<file path="src/rtl/divider_pkg.sv">
// rtl/divider_pkg.sv - shared types and helpers for the sequential divider
//
// Purpose: state encoding for the divider control FSM and a ceiling-log2
//          helper used to size the step counter.
// Ports:   none (package).

package divider_pkg;

  typedef enum logic [1:0] {
    IDLE = 2'd0,
    CALC = 2'd1,
    DONE = 2'd2
  } div_state_t;

  // Number of bits needed to hold values 0 .. value-1.
  function automatic int clog2(input int value);
    int result;
    int v;
    result = 0;
    v      = value - 1;
    while (v > 0) begin
      result = result + 1;
      v      = v >> 1;
    end
    return result;
  endfunction

endpackage

</file>
<file path="src/rtl/divider_step.sv">
// rtl/divider_step.sv - one combinational restoring-division step
//
// Purpose: shifts the next dividend bit into the partial remainder and
//          attempts to subtract the divisor, producing one quotient bit.
// Ports:
//   rem       in  DATA_WIDTH  current partial remainder
//   next_bit  in  1           next dividend bit (quotient register MSB)
//   divisor   in  DATA_WIDTH  divisor
//   rem_next  out DATA_WIDTH  updated partial remainder
//   q_bit     out 1           quotient bit for this step

module divider_step #(
  parameter int DATA_WIDTH = 4
) (
  input  logic [DATA_WIDTH-1:0] rem,
  input  logic                  next_bit,
  input  logic [DATA_WIDTH-1:0] divisor,
  output logic [DATA_WIDTH-1:0] rem_next,
  output logic                  q_bit
);

  // Trial subtraction at DATA_WIDTH+1 bits: the shifted remainder can
  // exceed DATA_WIDTH bits for one step before the subtraction.
  logic [DATA_WIDTH:0] trial;

  assign trial = {rem, next_bit} - {1'b0, divisor};

  // For a non-zero divisor the remainder stays below the divisor, so the
  // top trial bit is exactly the borrow. A zero divisor always "fits",
  // which yields all-ones quotient and the dividend as remainder.
  assign q_bit = ~trial[DATA_WIDTH] | ~(|divisor);

  // A kept trial is below the divisor, so its top bit is zero; with a
  // zero divisor only the low bits ever shift onward. Either way the
  // stored remainder loses nothing by dropping the top bit.
  assign rem_next = q_bit ? trial[DATA_WIDTH-1:0] : {rem[DATA_WIDTH-2:0], next_bit};

endmodule

</file>
<file path="src/rtl/sequential_divider.sv">
// rtl/sequential_divider.sv - iterative unsigned restoring divider
//
// Purpose: accepts a dividend/divisor pair on i_start and produces the
//          quotient and remainder after DATA_WIDTH compute cycles.
// Ports:
//   i_clk          in  1           clock, rising edge
//   i_rst          in  1           asynchronous active-high reset
//   i_start        in  1           divide request, sampled only when idle
//   i_dividend     in  DATA_WIDTH  unsigned dividend
//   i_divisor      in  DATA_WIDTH  unsigned divisor
//   o_busy         out 1           high while computing and in the done cycle
//   o_done         out 1           one-cycle pulse, results valid
//   o_quotient     out DATA_WIDTH  quotient, held until the next o_done
//   o_remainder    out DATA_WIDTH  remainder, held until the next o_done
//   o_div_by_zero  out 1           divisor was zero, held until the next o_done

module sequential_divider
  import divider_pkg::*;
#(
  parameter int DATA_WIDTH = 4
) (
  input  logic                  i_clk,
  input  logic                  i_rst,
  input  logic                  i_start,
  input  logic [DATA_WIDTH-1:0] i_dividend,
  input  logic [DATA_WIDTH-1:0] i_divisor,
  output logic                  o_busy,
  output logic                  o_done,
  output logic [DATA_WIDTH-1:0] o_quotient,
  output logic [DATA_WIDTH-1:0] o_remainder,
  output logic                  o_div_by_zero
);

  localparam int CNT_W = clog2(DATA_WIDTH + 1);

  div_state_t            state;
  logic [CNT_W-1:0]      cnt;
  logic [DATA_WIDTH-1:0] rem;
  logic [DATA_WIDTH-1:0] q;
  logic [DATA_WIDTH-1:0] divisor_r;

  logic [DATA_WIDTH-1:0] rem_next;
  logic                  q_bit;
  logic [DATA_WIDTH-1:0] q_next;

  divider_step #(
    .DATA_WIDTH(DATA_WIDTH)
  ) u_step (
    .rem      (rem),
    .next_bit (q[DATA_WIDTH-1]),
    .divisor  (divisor_r),
    .rem_next (rem_next),
    .q_bit    (q_bit)
  );

  // The quotient register doubles as the dividend shifter: dividend bits
  // leave at the MSB while quotient bits enter at the LSB.
  assign q_next = {q[DATA_WIDTH-2:0], q_bit};

  always_ff @(posedge i_clk or posedge i_rst) begin
    if (i_rst) begin
      state         <= IDLE;
      cnt           <= '0;
      rem           <= '0;
      q             <= '0;
      divisor_r     <= '0;
      o_busy        <= 1'b0;
      o_done        <= 1'b0;
      o_quotient    <= '0;
      o_remainder   <= '0;
      o_div_by_zero <= 1'b0;
    end else begin
      case (state)
        IDLE: begin
          o_done <= 1'b0;
          if (i_start) begin
            divisor_r <= i_divisor;
            rem       <= '0;
            q         <= i_dividend;
            cnt       <= CNT_W'(DATA_WIDTH);
            o_busy    <= 1'b1;
            state     <= CALC;
          end
        end

        CALC: begin
          rem <= rem_next;
          q   <= q_next;
          cnt <= cnt - 1'b1;
          // Last step: results come straight from the step logic so they
          // are valid on the same edge the counter reaches zero.
          if (cnt == CNT_W'(1)) begin
            state         <= DONE;
            o_done        <= 1'b1;
            o_quotient    <= q_next;
            o_remainder   <= rem_next;
            o_div_by_zero <= (divisor_r == '0);
          end
        end

        DONE: begin
          o_done <= 1'b0;
          o_busy <= 1'b0;
          state  <= IDLE;
        end

        default: begin
          o_done <= 1'b0;
          o_busy <= 1'b0;
          state  <= IDLE;
        end
      endcase
    end
  end

endmodule

</file>
<file path="config.mk">
export PLATFORM = ihp-sg13g2
export DESIGN_NAME = sequential_divider
export DESIGN_NICKNAME = d
export VERILOG_FILES = /design/src/rtl/divider_pkg.sv /design/src/rtl/divider_step.sv /design/src/rtl/sequential_divider.sv
export SDC_FILE = /design/constraint.sdc
export NUM_CORES = 1
export LEC_CHECK = 0
export ABC_AREA = 1
export BUFFER_PORTS_ARGS = -buffer_cell sg13g2_buf_2
export CAP_MARGIN = 10
export CORE_UTILIZATION = 35
export CTS_CLUSTER_DIAMETER = 80
export DETAILED_ROUTE_END_ITERATION = 12
export GPL_TIMING_DRIVEN = 0
export PLACE_DENSITY = 0.51
export SLEW_MARGIN = 20
export SYNTH_ARGS = -nofsm -noshare
export SYNTH_HDL_FRONTEND = slang
export SYNTH_SLANG_ARGS = --single-unit
</file>
<file path="constraint.sdc">
create_clock -name i_clk -period 1.1 [get_ports i_clk]
set_input_delay 0.055 -clock i_clk [delete_from_list [all_inputs] [get_ports i_clk]]
set_output_delay 0.055 -clock i_clk [all_outputs]
set_load 0.01 [all_outputs]
</file>
==> reports/qor.csv, run 1 <==
stage;metric;value;unit
outcome;run_status;finished, violations left;
outcome;violations;negative setup slack;
synth;synth_area;2450;um^2
die;ios;22;
critical_path;r2r_end;rem[1];
critical_path;crit_fanout;5;
sta;hold_viol_final;0;
sta;drv_slew;0;
drt;routed-wl-metal4;38;um
die;die_x;119;um
cells_and_area;diodes;0;
critical_path;cp-start-kind;register;
synth;yosys_most_used_dff;dfrbpq_1;
critical_path;critPathCaptureType;register;
synth;synth_top_area_share;55.9;%
cts;cts_root_buffer;buf_4;
drt;drt-pass1-iter-count;4;
placement;place_ws;-146;ps
run;drv_cap;0;
synth;yosysTopAreaCell;dfrbpq_1;
die;core;6590;um^2
critical_path;arrival;1240;ps
critical_path;worst_ep_required_time;1180;ps
sta;fin_crit;1160;ps
drt;wl;4.42;mm
synth;syn_inst;154;
synth;yosys-top-cells-count;nand2_1, dfrbpq_1, inv_1;
hold_path;whs_path_depth;3;
cts;clock-sinks;28;
cts;cts.htree.levels;2;
sta;post-route-period-util;106;%
synth;ys_warn_count;1;
sta;setup_ws;-61.1;ps
cts;clockBufferDepth;2;
synth;syn_area_per_cell;15.9;um^2
cts;cts.clk_slew.worst_paths;50;ps
sta;clock_skew;3.91;ps
cts;hold_buffers;0;
sta;fmax;861;MHz
drt;ant_nets;0;
sta;drv_fanout;0;
grt;grt_pass1_vias;1239;
drt;metal2_length;2.39;mm
hold_path;worstHoldPathType;input pin to register;
die;start_util;37.2;%
drt;drc;0;
die;tap_cells;0;
die;die_h;119;um
cells_and_area;stdcell_area;3030;um^2
placement;dp_hpwl;3.19;mm
cells_and_area;final_util;46.0;%
sta;whs;18.9;ps
synth;yosys_register_bits;28;
drt;avgViaCountPerCell;5.36;
sta;setup_violations;7;
grt;antenna_found_initial;0;
sta;rsz0062_at_grt;yes;
synth;ys_seq_area_share;55.9;%
synth;synth_area_leaders;dfrbpq_1, nand2_1, o21ai_1, nand3_1, inv_1;
grt;grt_max_degree;9;
drt;drt_iter0_drc;51;
synth;ys_types;21;
sta;slew_headroom;90.4;%
cells_and_area;syn2layout_area_growth;23.6;%
critical_path;r2r_cells;12;
cts;cts_buffers;5;
cells_and_area;drive_gt1_share;27.1;%
cts;cts_tree;built;
cts;clk_latency;190;ps
cells_and_area;fillCellCount;413;
grt;overflow;0;
critical_path;r2r-start;divisor_r[0];
die;die-area;14100;um^2
drt;wl_metal3;1.99;mm
grt;grtUsageTotal;4.50;%
drt;wl_per_cell;20.7;um
grt;grt_pass1_wl;7.01;mm
synth;mappedNetlistNets;165;
hold_path;min-delay-start;i_divisor[2];
cells_and_area;fin_nets;227;
placement;io_buffers;21;
drt;highest_layer;Metal4;
sta;worst_pin_slew;241;ps
drt;dr_total_vias;1147;
hold_path;hold_path_end;divisor_r[2];
critical_path;crit_type;register to register;
synth;synth.most_common_cell;nand2_1;
placement;dpl_cell_area;2710;um^2
die;rows;21;
critical_path;r2r_setup_slack;-60;ps
placement;gp_congestion;0.455;
==> critical path, cell delays in order (launching register included) <==
cell      delay, ps
dfrbpq_2        210
inv_4            30
nor2_2           70
o21ai_1          90
nand2_1          50
nand2_2          60
nand2_2          50
nand3_1         100
nand2_2          80
nand2_2         100
nand2_2          50
nand3_1         110
nand2_1          60
==> metal layers <==
metal,vias to the layer above,GRT usage [%]
Metal1,637,-
Metal2,496,10.7
Metal3,14,7.63
Metal4,0,0
Metal5,-,0
==> cells by family after synthesis <==
kind of cell	count (synthesis)	synth area share (%)
AOI/OAI and AO/OA	27	10.4
xor gates and xnor gates	5	2.96
buffers and inverters	27	6.58
and+or+nand+nor	65	22.7
muxes	2	1.48
DFF	28	55.9
==> placed cells by master, fill, tap and decap left out, drive strengths merged <==
cell type and n:
a21o 2, a21oi 8, a22oi 2, buf 62, dfrbpq 28, inv 25, mux2 2, nand2 38
nand2b 2, nand3 14, nand3b 1, nor2 7, nor3 2, nor4 1, o21ai 15, xnor2 5
==> stage by stage <==
stage                     instances  TNS, ps
final                           214     -153
after global routing            214    -1390
after CTS                       211    -5.15
after detailed placement        184     -975
after global placement          175     -420
after floorplan                 154        0
==> worst max path at each step <==
stage                 startpoint              to  slack, ps  cells past startpoint
floorplan           divisor_r[0]  o_remainder[3]         60                     13
CTS                 divisor_r[1]  o_remainder[2]         -2                     13
global placement    divisor_r[0]          rem[1]        -70                     13
detailed placement        cnt[0]   o_quotient[0]       -150                      9
finish              divisor_r[0]          rem[1]        -60                     12
global route        divisor_r[0]          rem[1]       -190                     13
==> flip-flops by register name (all words and copies together) (netlist names) <==
register and count:
cnt 3, divisor_r 4, o_busy 1, o_div_by_zero 1
o_done 1, o_quotient 4, o_remainder 4, q 4
rem 4, state 2
==> timing repair <==
item | in CTS | in global routing
pin swaps | 3 | 9
setup endpoints to repair | 14 | 16
setup buffers | 22 | 6
gates cloned | 0 | 0
resized for setup | 9 | 8
==> cell type report <==
cell class              count  area, um^2  area share, %
plain buffers               2        16.3          0.538
clock buffers               5        72.6           2.39
inverters                  25         149           4.90
multi-input cells          99         960           31.6
flip-flops and latches     28        1380           45.4
repair buffers             55         459           15.1
Power of run 1 is left out: the tool's default activity adds up to more than one toggle a clock period on the data nets, which glitch-free logic cannot reach.
==> run 2, diff against run 1 <==
--- a/config.mk
+++ b/config.mk
@@ -6,6 +6,7 @@
 export NUM_CORES = 1
 export LEC_CHECK = 0
 export ABC_AREA = 1
+export ABC_CLOCK_PERIOD_IN_PS = 1100
 export BUFFER_PORTS_ARGS = -buffer_cell sg13g2_buf_2
 export CAP_MARGIN = 10
 export CORE_UTILIZATION = 35
@@ -13,6 +14,7 @@
 export DETAILED_ROUTE_END_ITERATION = 12
 export GPL_TIMING_DRIVEN = 0
 export PLACE_DENSITY = 0.51
+export SKIP_CTS_REPAIR_TIMING = 1
 export SLEW_MARGIN = 20
 export SYNTH_ARGS = -nofsm -noshare
 export SYNTH_HDL_FRONTEND = slang
==> reports/qor.csv, run 2 (synthesis results as in run 1) <==
stage;metric;value;unit
sta;hold_viol_final;0;
drt;routed-wl-metal4;28;um
die;die_x;119;um
critical_path;crit_type;register to register;
cells_and_area;fin_nets;214;
drt;highest_layer;Metal4;
drt;wl_per_cell;20.8;um
sta;worst_pin_slew;265;ps
die;ios;22;
critical_path;critPathSlowestCell;dfrbpq_2;
cells_and_area;final_util;44.6;%
cells_and_area;syn2layout_area_growth;19.7;%
cts;cts_tree;built;
cts;cts_root_buffer;buf_4;
critical_path;arrival;1230;ps
drt;drt-pass1-iter-count;4;
run;drv_cap;0;
die;tap_cells;0;
drt;ant_nets;0;
cells_and_area;drive_gt1_share;28.9;%
die;core;6590;um^2
placement;gp_congestion;0.455;
critical_path;critPathCaptureType;register;
grt;grt_pass1_wl;6.46;mm
sta;drv_slew;0;
drt;wl_metal3;1.96;mm
drt;metal2_length;2.19;mm
cts;clk_latency;190;ps
grt;grt_pass1_vias;1162;
die;die_h;119;um
cells_and_area;mostFrequentLayoutCells;nand2_1, dfrbpq_1, buf_2, inv_1, buf_1;
critical_path;r2r_setup_slack;-50;ps
die;start_util;37.2;%
sta;clock_skew;3.34;ps
sta;drv_fanout;0;
sta;fmax;869;MHz
critical_path;crit_fanout;5;
sta;setup_violations;9;
drt;wl;4.17;mm
placement;io_buffers;21;
cts;cts.htree.levels;2;
sta;post-route-period-util;105;%
placement;dp_hpwl;3.19;mm
cells_and_area;diodes;0;
grt;overflow;0;
cts;cts_buffers;5;
grt;grtUsageTotal;4.16;%
sta;fin_crit;1150;ps
critical_path;crit_path_max_incr_delay;200;ps
drt;drt_iter0_drc;61;
drt;avgViaCountPerCell;5.52;
sta;slew_headroom;89.4;%
critical_path;cpMostUsedCell;nand2_2;
grt;grt_max_degree;9;
outcome;violations;negative setup slack;
outcome;run_status;finished, violations left;
die;die-area;14100;um^2
hold_path;worstHoldPathType;input pin to register;
cells_and_area;fillCellCount;418;
critical_path;cp-start-kind;register;
sta;setup_ws;-50.9;ps
cts;clockBufferDepth;2;
critical_path;worst_ep_required_time;1180;ps
sta;fin_setup_tns;-344;ps
critical_path;path_cells;inv_4, nor2_2, o21ai_1, nand2_1, nand2_2, nand2_2, nand2_2, nand2_2, nand2_2, buf_1, nand3_1, nand3_1, nand2_1;
grt;antenna_found_initial;0;
sta;rsz0062_at_grt;yes;
die;rows;21;
cts;clock-sinks;28;
drt;dr_total_vias;1110;
cts;cts.clk_slew.worst_paths;50;ps
drt;drc;0;
run 2: cell count changes in the layout (fill, tap and decap cells not counted), sizes merged:
cell  delta
buf     -13
run 2: cell type report:
cell class,count,area [um^2],area share (%)
plain buffers,2,16.3,0.556
clock buffers,5,72.6,2.47
inverters,25,152,5.19
multi-input cells,99,956,32.6
flip-flops and latches,28,1380,46.9
repair buffers,42,361,12.3
run 2: worst max-delay path, delay by kind of cell, from the launching register on:
kind	cells	cell delay, ps
buffers and inverters	2	110
and+or+nand+nor	10	590
DFF	1	200
AOI/OAI and AO/OA	1	130
run 2: path summary, 6_finish.rpt:
kind / startpoint / end / cells past startpoint
max: divisor_r[1] / rem[1] / 13
min: i_divisor[2] / divisor_r[2] / 3
max reg2reg: divisor_r[1] / rem[1] / 13
min reg2reg: o_remainder[1] / o_remainder[1] / 2
max in group asynchronous: i_rst / o_remainder[2] / 4
min in group asynchronous: i_rst / rem[0] / 4
run 2: metal layers:
metal	vias up	GRT usage, %
Metal5	-	0
Metal4	0	0
Metal3	6	7.45
Metal2	492	9.37
Metal1	612	-
run 2: per-stage QoR:
stage          hold slack (ps)  setup WS, ps  instances  area (um^2)
6_report                  19.3         -50.9        201         2940
3_3_place_gp               221         -72.1        175         2650
3_5_place_dp               224          -146        184         2710
2_1_floorplan              154          63.1        154         2450
4_1_cts                   15.9          -156        189         2780
5_1_grt                   14.7          -191        201         2940
Power of run 2 is left out for the same reason.
==> run 3, diff against run 2 <==
--- a/config.mk
+++ b/config.mk
@@ -9,11 +9,10 @@
 export ABC_CLOCK_PERIOD_IN_PS = 1100
 export BUFFER_PORTS_ARGS = -buffer_cell sg13g2_buf_2
 export CAP_MARGIN = 10
-export CORE_UTILIZATION = 35
+export CORE_UTILIZATION = 45
 export CTS_CLUSTER_DIAMETER = 80
 export DETAILED_ROUTE_END_ITERATION = 12
-export GPL_TIMING_DRIVEN = 0
-export PLACE_DENSITY = 0.51
+export PLACE_DENSITY = 0.64
 export SKIP_CTS_REPAIR_TIMING = 1
 export SLEW_MARGIN = 20
 export SYNTH_ARGS = -nofsm -noshare
==> reports/qor.csv, run 3 (synthesis results as in run 1) <==
stage;metric;value;unit
die;tap_cells;0;
cts;clock-sinks;28;
grt;grt_pass1_vias;1188;
cts;cts_buffers;5;
cts;clk_latency;200;ps
grt;grt_max_degree;9;
sta;slew_headroom;90.6;%
critical_path;cpMostUsedCell;nand2_2;
drt;dr_total_vias;1151;
drt;wl_per_cell;20.6;um
die;die_x;109;um
drt;avgViaCountPerCell;5.56;
critical_path;r2r-start;divisor_r[1];
sta;fin_crit;1150;ps
grt;overflow;0;
run;drv_cap;0;
cts;cts.clk_slew.worst_paths;50;ps
die;die-area;11900;um^2
critical_path;crit_path_max_incr_delay;200;ps
critical_path;crit_type;register to register;
die;die_h;109;um
critical_path;critPathCaptureType;register;
cells_and_area;fin_nets;220;
placement;dpl_cell_area;2770;um^2
critical_path;worst_ep_required_time;1190;ps
critical_path;critPathSlowestCell;dfrbpq_2;
sta;rsz0062_at_grt;yes;
cells_and_area;syn2layout_area_growth;19.8;%
sta;post-route-period-util;104;%
sta;worst_pin_slew;235;ps
outcome;violations;negative setup slack;
die;core;5270;um^2
critical_path;crit_fanout;5;
critical_path;path_cells;inv_4, nor2_2, o21ai_1, nand2_1, nand2_2, nand2_2, nand2_2, nand2_2, nand2_2, nand2_2, buf_1, nand2_1, nand2_1;
drt;ant_nets;0;
sta;hold_viol_final;0;
cts;cts.htree.levels;2;
sta;drv_fanout;0;
sta;setup_ws;-46.4;ps
die;ios;22;
critical_path;cp-start-kind;register;
placement;io_buffers;21;
cells_and_area;regArea;1380;um^2
cells_and_area;multi_input_area;933;um^2
cells_and_area;diodes;0;
sta;clock_skew;5.14;ps
cts;clockBufferDepth;2;
hold_path;worstHoldPathType;input pin to register;
cells_and_area;fillCellCount;312;
die;start_util;46.5;%
critical_path;path_buf_inv;2;
grt;grtUsageTotal;5.23;%
critical_path;arrival;1230;ps
drt;drt-pass1-iter-count;4;
critical_path;cp_top_family;simple AND/OR/NAND/NOR gates;
placement;gp_congestion;0.470;
cells_and_area;stdcell_area;2940;um^2
cells_and_area;mostFrequentLayoutCells;nand2_1, buf_1, dfrbpq_1, inv_1, buf_2;
cts;cts_root_buffer;buf_4;
die;rows;19;
cells_and_area;drive_gt1_share;22.2;%
drt;drt_iter0_drc;65;
sta;drv_slew;0;
critical_path;critPathLaunch;divisor_r[1];
outcome;run_status;finished, violations left;
drt;wl;4.27;mm
cts;cts_tree;built;
sta;fmax;872;MHz
hold_path;min-delay-start;i_divisor[0];
grt;antenna_found_initial;0;
sta;setup_violations;7;
drt;drc;0;
placement;dp_hpwl;3.33;mm
grt;grt_pass1_wl;6.82;mm
## run 3: path summary, 6_finish.rpt
check,end,slack (ps),cells after the start
worst max-delay path,q[0],-50,13
worst min-delay path,divisor_r[0],20,3
worst max register to register,q[0],-50,13
worst min register to register,o_quotient[2],290,2
max in group asynchronous,o_done,600,3
min in group asynchronous,divisor_r[1],210,2
## run 3: cell type report
cell class	instances	area share, %
Sequential cell	28	46.8
Multi-Input combinational cell	99	31.7
Timing Repair Buffer	50	13.9
Inverter	25	5.06
Clock buffer	5	2.47
## run 3: per-stage QoR
step           hold slack, ps  TNS, ps  instances  util [%]  setup WS (ps)
3_5_place_dp              225    -68.4        193      52.6          -21.5
5_1_grt                 0.999    -1170        207      55.8           -154
3_3_place_gp              222        0        193      52.6           13.5
2_1_floorplan             154        0        154         -           63.1
4_1_cts                  3.95     -218        198      54.0          -45.7
6_report                 17.9     -247        207      55.8          -46.4
## run 3: worst reg2reg max path: cells and delay by family (launching register included)
kind            cells  stage delay (ps)
simple gates       10              600
flops               1              200
buf+inv             2              120
compound gates      1              110
## run 3: per-layer routing
layer / track usage, % / vias to the layer above / wire (um)
Metal5: 0 / - / 0
Metal4: 0 / 0 / 47
Metal3: 8.35 / 14 / 1880
Metal2: 13.2 / 501 / 2350
Metal1: - / 636 / -
Power of run 3 is left out for the same reason.
